File: src/rtl/fx3_bus_out_response_if.sv
// Bundle of the master-status, FIFO read-side and FX3 outbound signals
// used by fx3_bus_out_response.
interface fx3_bus_out_response_if;
  logic        i_out_path_enable;
  logic        o_out_path_busy;
  logic        o_out_path_finished;
  logic [7:0]  i_status;
  logic [7:0]  i_flag;
  logic [31:0] i_rw_count;
  logic [31:0] i_address;
  logic        i_send_data;
  logic        i_out_ready;
  logic        o_out_activate;
  logic [23:0] i_out_packet_size;
  logic [31:0] i_out_data;
  logic        o_out_strobe;
  logic [31:0] o_data;
  logic        o_data_valid;
  logic        i_fx3_ready;

  modport master (
    output i_out_path_enable, i_status, i_flag, i_rw_count, i_address,
           i_send_data, i_out_ready, i_out_packet_size, i_out_data, i_fx3_ready,
    input  o_out_path_busy, o_out_path_finished, o_out_activate, o_out_strobe,
           o_data, o_data_valid
  );

  modport slave (
    input  i_out_path_enable, i_status, i_flag, i_rw_count, i_address,
           i_send_data, i_out_ready, i_out_packet_size, i_out_data, i_fx3_ready,
    output o_out_path_busy, o_out_path_finished, o_out_activate, o_out_strobe,
           o_data, o_data_valid
  );
endinterface

File: src/rtl/fx3_bus_out_response.sv
// FX3 outbound response serialiser: four-word header (id/flag/status, count,
// address, checksum) followed by optional payload drained from the ping-pong FIFO.
module fx3_bus_out_response #(
  parameter logic [15:0] ID_WORD = 16'hCD15
) (
  input logic                   clk,
  input logic                   rst,
  fx3_bus_out_response_if.slave bus
);

  typedef enum logic [2:0] {
    S_IDLE,
    S_SEND_ID,
    S_SEND_COUNT,
    S_SEND_ADDRESS,
    S_SEND_CHECKSUM,
    S_SEND_DATA,
    S_FINISHED
  } state_t;

  state_t      state_q, state_d;
  logic [7:0]  status_q, status_d;
  logic [7:0]  flag_q, flag_d;
  logic [31:0] count_q, count_d;
  logic [31:0] addr_q, addr_d;
  logic        send_data_q, send_data_d;
  logic [31:0] data_q, data_d;
  logic        valid_q, valid_d;
  logic        act_q, act_d;
  logic [31:0] sent_q, sent_d;
  logic [23:0] pkt_q, pkt_d;
  logic        strobe;
  logic        accept;
  logic        can_load;
  logic [31:0] word0;

  assign accept   = valid_q & bus.i_fx3_ready;
  assign can_load = ~valid_q | accept;
  assign word0    = {ID_WORD, flag_q, status_q};

  always_comb begin
    state_d     = state_q;
    status_d    = status_q;
    flag_d      = flag_q;
    count_d     = count_q;
    addr_d      = addr_q;
    send_data_d = send_data_q;
    data_d      = data_q;
    valid_d     = valid_q;
    act_d       = act_q;
    sent_d      = sent_q;
    pkt_d       = pkt_q;
    strobe      = 1'b0;

    unique case (state_q)
      S_IDLE: begin
        if (bus.i_out_path_enable) begin
          status_d    = bus.i_status;
          flag_d      = bus.i_flag;
          count_d     = bus.i_rw_count;
          addr_d      = bus.i_address;
          send_data_d = bus.i_send_data;
          sent_d      = '0;
          pkt_d       = '0;
          act_d       = 1'b0;
          data_d      = {ID_WORD, bus.i_flag, bus.i_status};
          valid_d     = 1'b1;
          state_d     = S_SEND_ID;
        end
      end
      S_SEND_ID: begin
        if (accept) begin
          data_d  = count_q;
          state_d = S_SEND_COUNT;
        end
      end
      S_SEND_COUNT: begin
        if (accept) begin
          data_d  = addr_q;
          state_d = S_SEND_ADDRESS;
        end
      end
      S_SEND_ADDRESS: begin
        if (accept) begin
          data_d  = word0 + count_q + addr_q;
          state_d = S_SEND_CHECKSUM;
        end
      end
      S_SEND_CHECKSUM: begin
        if (accept) begin
          valid_d = 1'b0;
          state_d = (send_data_q && (count_q != '0)) ? S_SEND_DATA : S_FINISHED;
        end
      end
      S_SEND_DATA: begin
        // Once every word is loaded, activate stays claimed until the last word leaves.
        if (sent_q == count_q) begin
          if (can_load) begin
            valid_d = 1'b0;
            act_d   = 1'b0;
            state_d = S_FINISHED;
          end
        end else begin
          if (accept) valid_d = 1'b0;
          if (!act_q) begin
            if (bus.i_out_ready) begin
              act_d = 1'b1;
              pkt_d = '0;
            end
          end else if (pkt_q >= bus.i_out_packet_size) begin
            act_d = 1'b0;
          end else if (can_load) begin
            data_d  = bus.i_out_data;
            valid_d = 1'b1;
            strobe  = 1'b1;
            sent_d  = sent_q + 32'd1;
            pkt_d   = pkt_q + 24'd1;
          end
        end
      end
      S_FINISHED: begin
        if (!bus.i_out_path_enable) state_d = S_IDLE;
      end
      default: state_d = S_IDLE;
    endcase
  end

  always_ff @(posedge clk or negedge rst) begin
    if (!rst) begin
      state_q     <= S_IDLE;
      status_q    <= '0;
      flag_q      <= '0;
      count_q     <= '0;
      addr_q      <= '0;
      send_data_q <= 1'b0;
      data_q      <= '0;
      valid_q     <= 1'b0;
      act_q       <= 1'b0;
      sent_q      <= '0;
      pkt_q       <= '0;
    end else begin
      state_q     <= state_d;
      status_q    <= status_d;
      flag_q      <= flag_d;
      count_q     <= count_d;
      addr_q      <= addr_d;
      send_data_q <= send_data_d;
      data_q      <= data_d;
      valid_q     <= valid_d;
      act_q       <= act_d;
      sent_q      <= sent_d;
      pkt_q       <= pkt_d;
    end
  end

  assign bus.o_data              = data_q;
  assign bus.o_data_valid        = valid_q;
  assign bus.o_out_activate      = act_q;
  assign bus.o_out_strobe        = strobe;
  assign bus.o_out_path_busy     = (state_q != S_IDLE) && (state_q != S_FINISHED);
  assign bus.o_out_path_finished = (state_q == S_FINISHED);

endmodule

File: src/flat_wrapper.sv
// flat-port wrapper written by rule: the top's interface ports become plain ports
module fx3_bus_out_response_flat 
#(
  parameter logic [15:0] ID_WORD = 16'hCD15
)
  (clk, rst, bus_i_out_path_enable, bus_i_status, bus_i_flag, bus_i_rw_count, bus_i_address, bus_i_send_data, bus_i_out_ready, bus_i_out_packet_size, bus_i_out_data, bus_i_fx3_ready, bus_o_out_path_busy, bus_o_out_path_finished, bus_o_out_activate, bus_o_out_strobe, bus_o_data, bus_o_data_valid);
  fx3_bus_out_response_if bus_i ();
  input logic clk;
  input logic rst;
  input wire logic [$bits(bus_i.i_out_path_enable)-1:0] bus_i_out_path_enable;
  input wire logic [$bits(bus_i.i_status)-1:0] bus_i_status;
  input wire logic [$bits(bus_i.i_flag)-1:0] bus_i_flag;
  input wire logic [$bits(bus_i.i_rw_count)-1:0] bus_i_rw_count;
  input wire logic [$bits(bus_i.i_address)-1:0] bus_i_address;
  input wire logic [$bits(bus_i.i_send_data)-1:0] bus_i_send_data;
  input wire logic [$bits(bus_i.i_out_ready)-1:0] bus_i_out_ready;
  input wire logic [$bits(bus_i.i_out_packet_size)-1:0] bus_i_out_packet_size;
  input wire logic [$bits(bus_i.i_out_data)-1:0] bus_i_out_data;
  input wire logic [$bits(bus_i.i_fx3_ready)-1:0] bus_i_fx3_ready;
  output wire logic [$bits(bus_i.o_out_path_busy)-1:0] bus_o_out_path_busy;
  output wire logic [$bits(bus_i.o_out_path_finished)-1:0] bus_o_out_path_finished;
  output wire logic [$bits(bus_i.o_out_activate)-1:0] bus_o_out_activate;
  output wire logic [$bits(bus_i.o_out_strobe)-1:0] bus_o_out_strobe;
  output wire logic [$bits(bus_i.o_data)-1:0] bus_o_data;
  output wire logic [$bits(bus_i.o_data_valid)-1:0] bus_o_data_valid;
  assign bus_i.i_out_path_enable = bus_i_out_path_enable;
  assign bus_i.i_status = bus_i_status;
  assign bus_i.i_flag = bus_i_flag;
  assign bus_i.i_rw_count = bus_i_rw_count;
  assign bus_i.i_address = bus_i_address;
  assign bus_i.i_send_data = bus_i_send_data;
  assign bus_i.i_out_ready = bus_i_out_ready;
  assign bus_i.i_out_packet_size = bus_i_out_packet_size;
  assign bus_i.i_out_data = bus_i_out_data;
  assign bus_i.i_fx3_ready = bus_i_fx3_ready;
  assign bus_o_out_path_busy = bus_i.o_out_path_busy;
  assign bus_o_out_path_finished = bus_i.o_out_path_finished;
  assign bus_o_out_activate = bus_i.o_out_activate;
  assign bus_o_out_strobe = bus_i.o_out_strobe;
  assign bus_o_data = bus_i.o_data;
  assign bus_o_data_valid = bus_i.o_data_valid;
  fx3_bus_out_response #(.ID_WORD(ID_WORD)) u_core (.clk(clk), .rst(rst), .bus(bus_i));
endmodule
File: config.mk
export PLATFORM = ihp-sg13g2
export DESIGN_NAME = fx3_bus_out_response_flat
export DESIGN_NICKNAME = d
export VERILOG_FILES = /design/src/rtl/fx3_bus_out_response_if.sv /design/src/rtl/fx3_bus_out_response.sv /design/src/flat_wrapper.sv
export SDC_FILE = /design/constraint.sdc
export NUM_CORES = 1
export LEC_CHECK = 0
export ABC_CLOCK_PERIOD_IN_PS = 5990
export BUFFER_PORTS_ARGS = -buffer_cell sg13g2_buf_2
export CAP_MARGIN = 20
export CORE_UTILIZATION = 40
export DETAILED_ROUTE_END_ITERATION = 8
export GPL_TIMING_DRIVEN = 0
export SYNTH_ARGS = -nofsm -noshare
export SYNTH_HDL_FRONTEND = slang
export SYNTH_SLANG_ARGS = --single-unit
File: constraint.sdc
create_clock -name clk -period 5.99 [get_ports clk]
set_input_delay 0.599 -clock clk [delete_from_list [all_inputs] [get_ports clk]]
set_output_delay 0.599 -clock clk [all_outputs]
set_load 0.02 [all_outputs]
==> flow_metrics.py, run 1 <==
metrics = {
    "worst_setup_path": {
        "endpoint_kind": "primary output",
        "crit_path_start_kind": "flip-flop",
        "r2r_end": "u_core.bus.o_data[19]",
        "worst_setup_endpoint": "bus_o_out_strobe",
        "startpoint": "u_core.state_q[0]",
        "rr_worst_depth": 19,
        "timing.critical_path.arrival_ns": 2.98,
        "path_max_fanout": 8,
        "reg2reg_slack_ns": 2.78,
        "worst_r2r_startpoint": "u_core.state_q[0]",
        "timing.setup.critical_path_class": "reg -> out",
        "data_required_time_of_the_worst_path_ns": 5.39,
    },
    "yosys": {
        "post_synth_inst_count": 1713,
        "synth_cell_type_count": 44,
        "synth-main-ff-cell": "dfrbpq_1",
        "avgSynthCellArea_um2": 14.2,
        "synth_largest_type_area_fraction": 0.349,
        "synthesis.nets": 1855,
        "most_area_hungry_cell_type_in_the_yosys_netlist": "dfrbpq_1",
        "yosys_register_bits": 174,
        "synth_sequential_area_ratio": 0.349,
        "synth_area_um2": 24400,
        "synth_area_leaders": "dfrbpq_1 (35%), o21ai_1 (8.0%), mux2_1 (7.0%), xnor2_1 (4.8%), xor2_1 (4.5%)",
        "yosys_warnings": 1,
    },
    "grt": {
        "globalRouteOverflowTotal": 0,
        "grt_antenna_before_repair": 0,
        "grt.total_usage": 0.107,
        "first_pass_grt_wire_length_um": 97300,
        "grt_start_max_net_pins": 17,
        "number_of_global_route_vias_before_repair": 13300,
    },
    "clocking": {
        "cts-resized-gates": 0,
        "post_cts.repair.setup_buffers": 0,
        "clock-sinks": 174,
        "cts-htree-levels": 5,
        "tritoncts.num_buffers": 49,
        "cts_hold_buffers": 0,
        "path_clk_slew_ns": 0.04,
        "clock_latency_ns": 0.38,
        "cts-root-to-sink-buffers": 3,
        "ctsRootBufferMaster": "buf_8",
        "tritoncts": "done",
    },
    "run_status": {
        "violations": "max-fanout violations",
        "status": "finished with violations",
    },
    "timing": {
        "tightest_slew_margin_relative_to_the_limit": 0.853,
        "clock-skew-final_ns": 0.0104,
        "fmax_ghz": 0.279,
        "finalHoldViolCount": 0,
        "fin_tns_setup_ns": 0,
        "final.period_utilization": 0.598,
        "rsz0062_at_grt": "false",
        "worst_slew_pin_slew_ns": 0.369,
        "postLayoutSetupSlackWorst_ns": 2.41,
        "setup-violations-final": 0,
        "finalMaxSlewViolations": 0,
        "fanout_violations": 1,
        "final_period_minus_worst_setup_slack_ns": 3.58,
    },
    "drt": {
        "postRouteWirelength_um": 66400,
        "drt_iter0_markers": 963,
        "length_of_routed_metal3_wiring_um": 29900,
        "routed_via_density": 6.46,
        "num_vias": 13300,
        "metal4_wirelength_from_detailed_routing_um": 4330,
        "wire_per_inst_um": 32.2,
        "detail_route.first_pass.iterations": 5,
        "post-route-drc-count": 0,
        "maxUsedRoutingLayer": "Metal5",
        "drt-metal2-wl_um": 32200,
        "drt.antenna.violating_nets": 0,
    },
    "floorplan": {
        "row_count": 64,
        "tapcell.inserted": 0,
        "die_y_um": 282,
        "dieWidth_um": 282,
        "ioPinCount": 179,
        "core_um2": 59700,
        "floorplan.die_area_um2": 79500,
        "initial_cell_density_of_the_core": 0.409,
    },
    "final_layout": {
        "flow.area_growth_from_synthesis_pct": 16.4,
        "diodes": 0,
        "nNetsFinal": 2194,
        "fill_cell_total_of_the_finished_layout": 3581,
        "drive_above_1_share": 0.167,
    },
    "flow_run": {
        "cap_violations": 0,
    },
    "place": {
        "place.detailed.hpwl_um": 53800,
        "finalWeightedCongestion": 0.508,
        "dpl_worst_slack_ns": 2.60,
        "io_buffers": 178,
    },
    "worst_hold_path": {
        "hold_depth": 2,
        "hold_class": "reg -> reg",
    },
    "power": {
        "peakVddDrop_mv": 7.57,
        "pwr_density_cell_nw_per_um2": 283,
        "leakagePower_nw": 2130,
    },
}
[synthesized netlist by cell type, types with 3 or more instances]
library cell	count
nand2b_1	30
a21oi_1	118
o21ai_1	216
buf_4	12
buf_1	138
or2_1	28
a22oi_1	64
or2_2	4
mux2_1	94
a21o_1	29
or3_1	7
nor3_1	31
xnor2_1	80
a21oi_2	4
nor3_2	3
nor4_1	25
nor2b_1	15
buf_16	3
a221oi_1	19
buf_8	22
inv_1	63
and2_1	27
and3_1	9
nand3_1	65
dfrbpq_1	174
buf_2	50
nand4_1	21
nor2_1	137
nand2_2	7
nand2_1	116
xor2_1	75
and4_1	9
nand3b_1	4
[worst max-delay path, cell delays in order, from the launching register on]
cell and delay (ns):
dfrbpq_1 0.17, buf_2 0.10, buf_1 0.22, inv_1 0.22, nor2_1 0.10, buf_2 0.17, nand2_1 0.17, or2_1 0.14
buf_1 0.13, inv_1 0.06, and4_1 0.16, a22oi_1 0.07, buf_2 0.10, inv_2 0.05, buf_1 0.19, buf_1 0.15
buf_1 0.22, buf_2 0.16
[worst min-delay path by stage]
| stage | from | endpoint | slack (ns) |
|---|---|---|---|
| after global routing | u_core.bus.o_data[18] | u_core.bus.o_data[18] | 0.32 |
| final | u_core.bus.o_data[14] | u_core.bus.o_data[14] | 0.31 |
| after CTS | u_core.bus.o_data[14] | u_core.bus.o_data[14] | 0.30 |
| after floorplan | u_core.pkt_q[23] | u_core.pkt_q[23] | 0.28 |
| after detailed placement | u_core.bus.o_data[18] | u_core.bus.o_data[18] | 0.29 |
| after global placement | u_core.bus.o_data[6] | u_core.bus.o_data[6] | 0.29 |
[layout by cell type (no fill, tap or decap), types with 7 or more instances in the layout]
cell and n:
buf_1 248, buf_2 228, o21ai_1 216, dfrbpq_1 174, nor2_1 137, a21oi_1 118
nand2_1 116, mux2_1 94, xnor2_1 80, inv_1 77, xor2_1 75, nand3_1 65
a22oi_1 64, buf_8 55, nor3_1 31, nand2b_1 30, a21o_1 29, or2_1 28
and2_1 27, nor4_1 25, nand4_1 21, a221oi_1 19, buf_16 19, nor2b_1 15
buf_4 12, and4_1 9, and3_1 9, nand2_2 7, or3_1 7
[layer usage]
layer	track usage	vias up
Metal5	0	-
Metal4	0.00906	6
Metal3	0.175	494
Metal2	0.255	6183
Metal1	-	6658
[stage by stage]
stage / power [mW] / hold slack, ns / utilization / instances / area (um2)
2_1_floorplan: 5.55 / 0.280 / - / 1713 / 24400
3_3_place_gp: 6.52 / 0.291 / 0.436 / 1891 / 26000
3_5_place_dp: 6.73 / 0.292 / 0.449 / 2001 / 26800
4_1_cts: 7.98 / 0.305 / 0.476 / 2064 / 28400
6_report: 8.03 / 0.306 / 0.476 / 2064 / 28400
5_1_grt: 8.50 / 0.320 / 0.476 / 2064 / 28400
[cells by family after synthesis]
logic type / share of synthesized area
AND/OR/NAND/NOR: 0.197
buffers and inverters: 0.108
AO/OA/AOI/OAI: 0.182
flip-flops: 0.349
XOR/XNOR: 0.0922
multiplexers: 0.0715
[power breakdown]
part | internal [mW] | total (mW) | switching [mW]
sequential | 2.12 | 2.23 | 0.107
combinational | 1.93 | 4.59 | 2.65
clock | 0.800 | 1.22 | 0.419
[final cells by class]
| type | instances | area, um2 | share of cell area |
|---|---|---|---|
| inverter | 64 | 350 | 0.0123 |
| sequential | 174 | 8520 | 0.300 |
| buffer | 225 | 2280 | 0.0805 |
| timing repair buffer | 288 | 2410 | 0.0850 |
| clock buffer | 49 | 1500 | 0.0530 |
| multi-input combinational | 1250 | 13200 | 0.466 |
| clock inverter | 14 | 76.2 | 0.00268 |
[state kept, by name (all words and copies together) (netlist names)]
register                   count
u_core.bus.o_out_activate      1
u_core.count_q                32
u_core.sent_q                 32
u_core.addr_q                 32
u_core.bus.o_data_valid        1
u_core.bus.o_data             32
u_core.status_q                8
u_core.pkt_q                  24
u_core.state_q                 3
u_core.flag_q                  8
u_core.send_data_q             1
Note: power is estimated with default switching activity, not from simulation.
==> run 2, diff against run 1 <==
--- a/config.mk
+++ b/config.mk
@@ -5,7 +5,7 @@
 export SDC_FILE = /design/constraint.sdc
 export NUM_CORES = 1
 export LEC_CHECK = 0
-export ABC_CLOCK_PERIOD_IN_PS = 5990
+export ABC_CLOCK_PERIOD_IN_PS = 3550
 export BUFFER_PORTS_ARGS = -buffer_cell sg13g2_buf_2
 export CAP_MARGIN = 20
 export CORE_UTILIZATION = 40
==> constraint.sdc (replaced) <==
create_clock -name clk -period 3.55 [get_ports clk]
set_input_delay 0.355 -clock clk [delete_from_list [all_inputs] [get_ports clk]]
set_output_delay 0.355 -clock clk [all_outputs]
set_load 0.02 [all_outputs]
==> flow_metrics.py, run 2 (synthesized netlist as in run 1, its figures left out) <==
metrics = {
    "timing": {
        "rsz0062_at_grt": "false",
        "final_period_minus_worst_setup_slack_ns": 3.34,
        "setup-violations-final": 0,
        "final.period_utilization": 0.942,
        "tightest_slew_margin_relative_to_the_limit": 0.853,
        "clock-skew-final_ns": 0.0109,
        "finalMaxSlewViolations": 0,
        "worst_slew_pin_slew_ns": 0.368,
        "finalHoldViolCount": 0,
        "fin_worst_hold_slack_ns": 0.140,
        "fanout_violations": 1,
        "fmax_ghz": 0.299,
        "fin_tns_setup_ns": 0,
        "postLayoutSetupSlackWorst_ns": 0.206,
    },
    "grt": {
        "first_pass_grt_wire_length_um": 97300,
        "number_of_global_route_vias_before_repair": 13300,
        "globalRouteOverflowTotal": 0,
        "grt_start_max_net_pins": 17,
        "grt_antenna_before_repair": 0,
        "grt.total_usage": 0.107,
    },
    "clocking": {
        "cts-root-to-sink-buffers": 3,
        "clock-sinks": 174,
        "cts-resized-gates": 0,
        "path_clk_slew_ns": 0.04,
        "clock_latency_ns": 0.38,
        "ctsRootBufferMaster": "buf_8",
        "tritoncts": "done",
        "cts_hold_buffers": 0,
        "tritoncts.num_buffers": 49,
        "cts-htree-levels": 5,
        "post_cts.repair.setup_buffers": 0,
    },
    "final_layout": {
        "drive_above_1_share": 0.168,
        "fill_cell_total_of_the_finished_layout": 3583,
        "diodes": 0,
        "layout_commonest_cell": "buf_1",
        "seq_area_um2": 8520,
        "flow.area_growth_from_synthesis_pct": 16.4,
        "post-route-util": 0.476,
        "mostFrequentLayoutCells": "buf_1 (246), buf_2 (230), o21ai_1 (216)",
        "final_cells": 2064,
        "multi_input_comb_area_um2": 13200,
        "final_area_um2": 28400,
        "nNetsFinal": 2194,
    },
    "floorplan": {
        "row_count": 64,
        "ioPinCount": 179,
        "floorplan.die_area_um2": 79500,
        "initial_cell_density_of_the_core": 0.409,
        "tapcell.inserted": 0,
        "core_um2": 59700,
        "dieWidth_um": 282,
        "die_y_um": 282,
    },
    "worst_setup_path": {
        "worst_r2r_startpoint": "u_core.state_q[0]",
        "crit_buf_inv": 12,
        "critPathMaxStageDelay_ns": 0.23,
        "timing.setup.critical_path_class": "reg -> out",
        "critical_path_cell_by_cell": "buf_2, buf_1, inv_1, nor2_1, buf_2, nand2_1, or2_1, buf_1, inv_1, and4_1, a22oi_1, buf_2, inv_2, buf_1, buf_1, buf_1, buf_2",
        "data_required_time_of_the_worst_path_ns": 3.19,
        "rr_worst_depth": 19,
        "critical_path.top_delay_family": "buffers and inverters",
        "path_max_fanout": 8,
        "endpoint_kind": "primary output",
        "r2r_end": "u_core.bus.o_data[19]",
        "crit_path_start_kind": "flip-flop",
        "crit_top_cell": "buf_1",
        "critical-path-slowest-cell": "buf_1",
        "reg2reg_slack_ns": 0.34,
        "timing.critical_path.arrival_ns": 2.99,
    },
    "power": {
        "p_clk_frac": 0.152,
        "p_sw_frac": 0.396,
        "power.switching_mw": 5.37,
        "peakVddDrop_mv": 12.8,
        "report.power.total_mw": 13.6,
        "pwr_density_cell_nw_per_um2": 477,
        "leakagePower_nw": 2120,
        "power.share.sequential": 0.277,
        "cellInternalPower_mw": 8.19,
        "comb_power_share": 0.571,
    },
    "flow_run": {
        "cap_violations": 0,
    },
    "place": {
        "place.detailed.hpwl_um": 53800,
        "numPlacedInstances": 2001,
        "dpl_worst_slack_ns": 0.454,
        "io_buffers": 178,
        "finalWeightedCongestion": 0.508,
        "placement.cell_area_um2": 26800,
    },
    "drt": {
        "routed_via_density": 6.46,
        "drt_iter0_markers": 958,
        "detail_route.first_pass.iterations": 5,
        "drt-metal2-wl_um": 32200,
        "drt.antenna.violating_nets": 0,
        "wire_per_inst_um": 32.2,
        "post-route-drc-count": 0,
        "metal4_wirelength_from_detailed_routing_um": 4350,
        "num_vias": 13300,
        "postRouteWirelength_um": 66500,
        "length_of_routed_metal3_wiring_um": 29900,
    },
    "worst_hold_path": {
        "min-delay-start": "bus_i_address[19]",
        "hold_class": "in -> reg",
        "timing.hold.worst_endpoint": "u_core.addr_q[19]",
        "hold_depth": 3,
    },
    "run_status": {
        "violations": "max-fanout violations",
        "status": "finished with violations",
    },
}
==> run 2: cell types whose count changed in the layout (fill, tap and decap cells not counted) <==
cell,before,now
buf_1,248,246
buf_2,228,230
==> run 2: layer usage <==
| metal | vias up | GRT usage | share of wire |
|---|---|---|---|
| Metal3 | 482 | 0.175 | 0.45 |
| Metal1 | 6657 | - | - |
| Metal4 | 8 | 0.00906 | 0.065 |
| Metal2 | 6185 | 0.255 | 0.48 |
| Metal5 | - | 0 | 0.00050 |
==> run 2: worst max-delay path by stage <==
stage / depth (start not counted) / start / to
floorplan: 19 / u_core.sent_q[2] / u_core.sent_q[30]
global placement: 1 / rst / u_core.pkt_q[6]
detailed placement: 19 / u_core.state_q[0] / u_core.bus.o_data[19]
CTS: 18 / u_core.count_q[16] / bus_o_out_strobe
global route: 17 / u_core.state_q[0] / bus_o_out_strobe
finish: 17 / u_core.state_q[0] / bus_o_out_strobe
==> run 2: worst reg2reg max path: stages (launching register included) <==
cell and delay (ns):
dfrbpq_1 0.17, buf_2 0.10, buf_1 0.22, inv_1 0.22, nor2_1 0.10, buf_2 0.17
nand2_1 0.17, or2_1 0.15, buf_1 0.12, inv_1 0.06, and4_1 0.16, a22oi_1 0.07
buf_2 0.10, o21ai_1 0.04, buf_1 0.17, buf_8 0.12, buf_1 0.22, buf_4 0.20
buf_1 0.29, mux2_1 0.24
==> run 2: power by group through the flow <==
stage	combinational [mW]	clock (mW)	sequential (mW)
floorplan	5.53	0	3.83
global placement	7.22	0	3.78
detailed placement	7.58	0	3.78
CTS	7.63	2.07	3.76
global route	8.40	2.16	3.79
finish	7.74	2.06	3.76
==> run 2: area by class of cell <==
type	instances	share of cell area
Timing Repair Buffer	288	0.0851
Clock inverter	14	0.00268
Clock buffer	49	0.0530
Multi-Input combinational cell	1250	0.466
Buffer	225	0.0804
Inverter	64	0.0123
Sequential cell	174	0.300
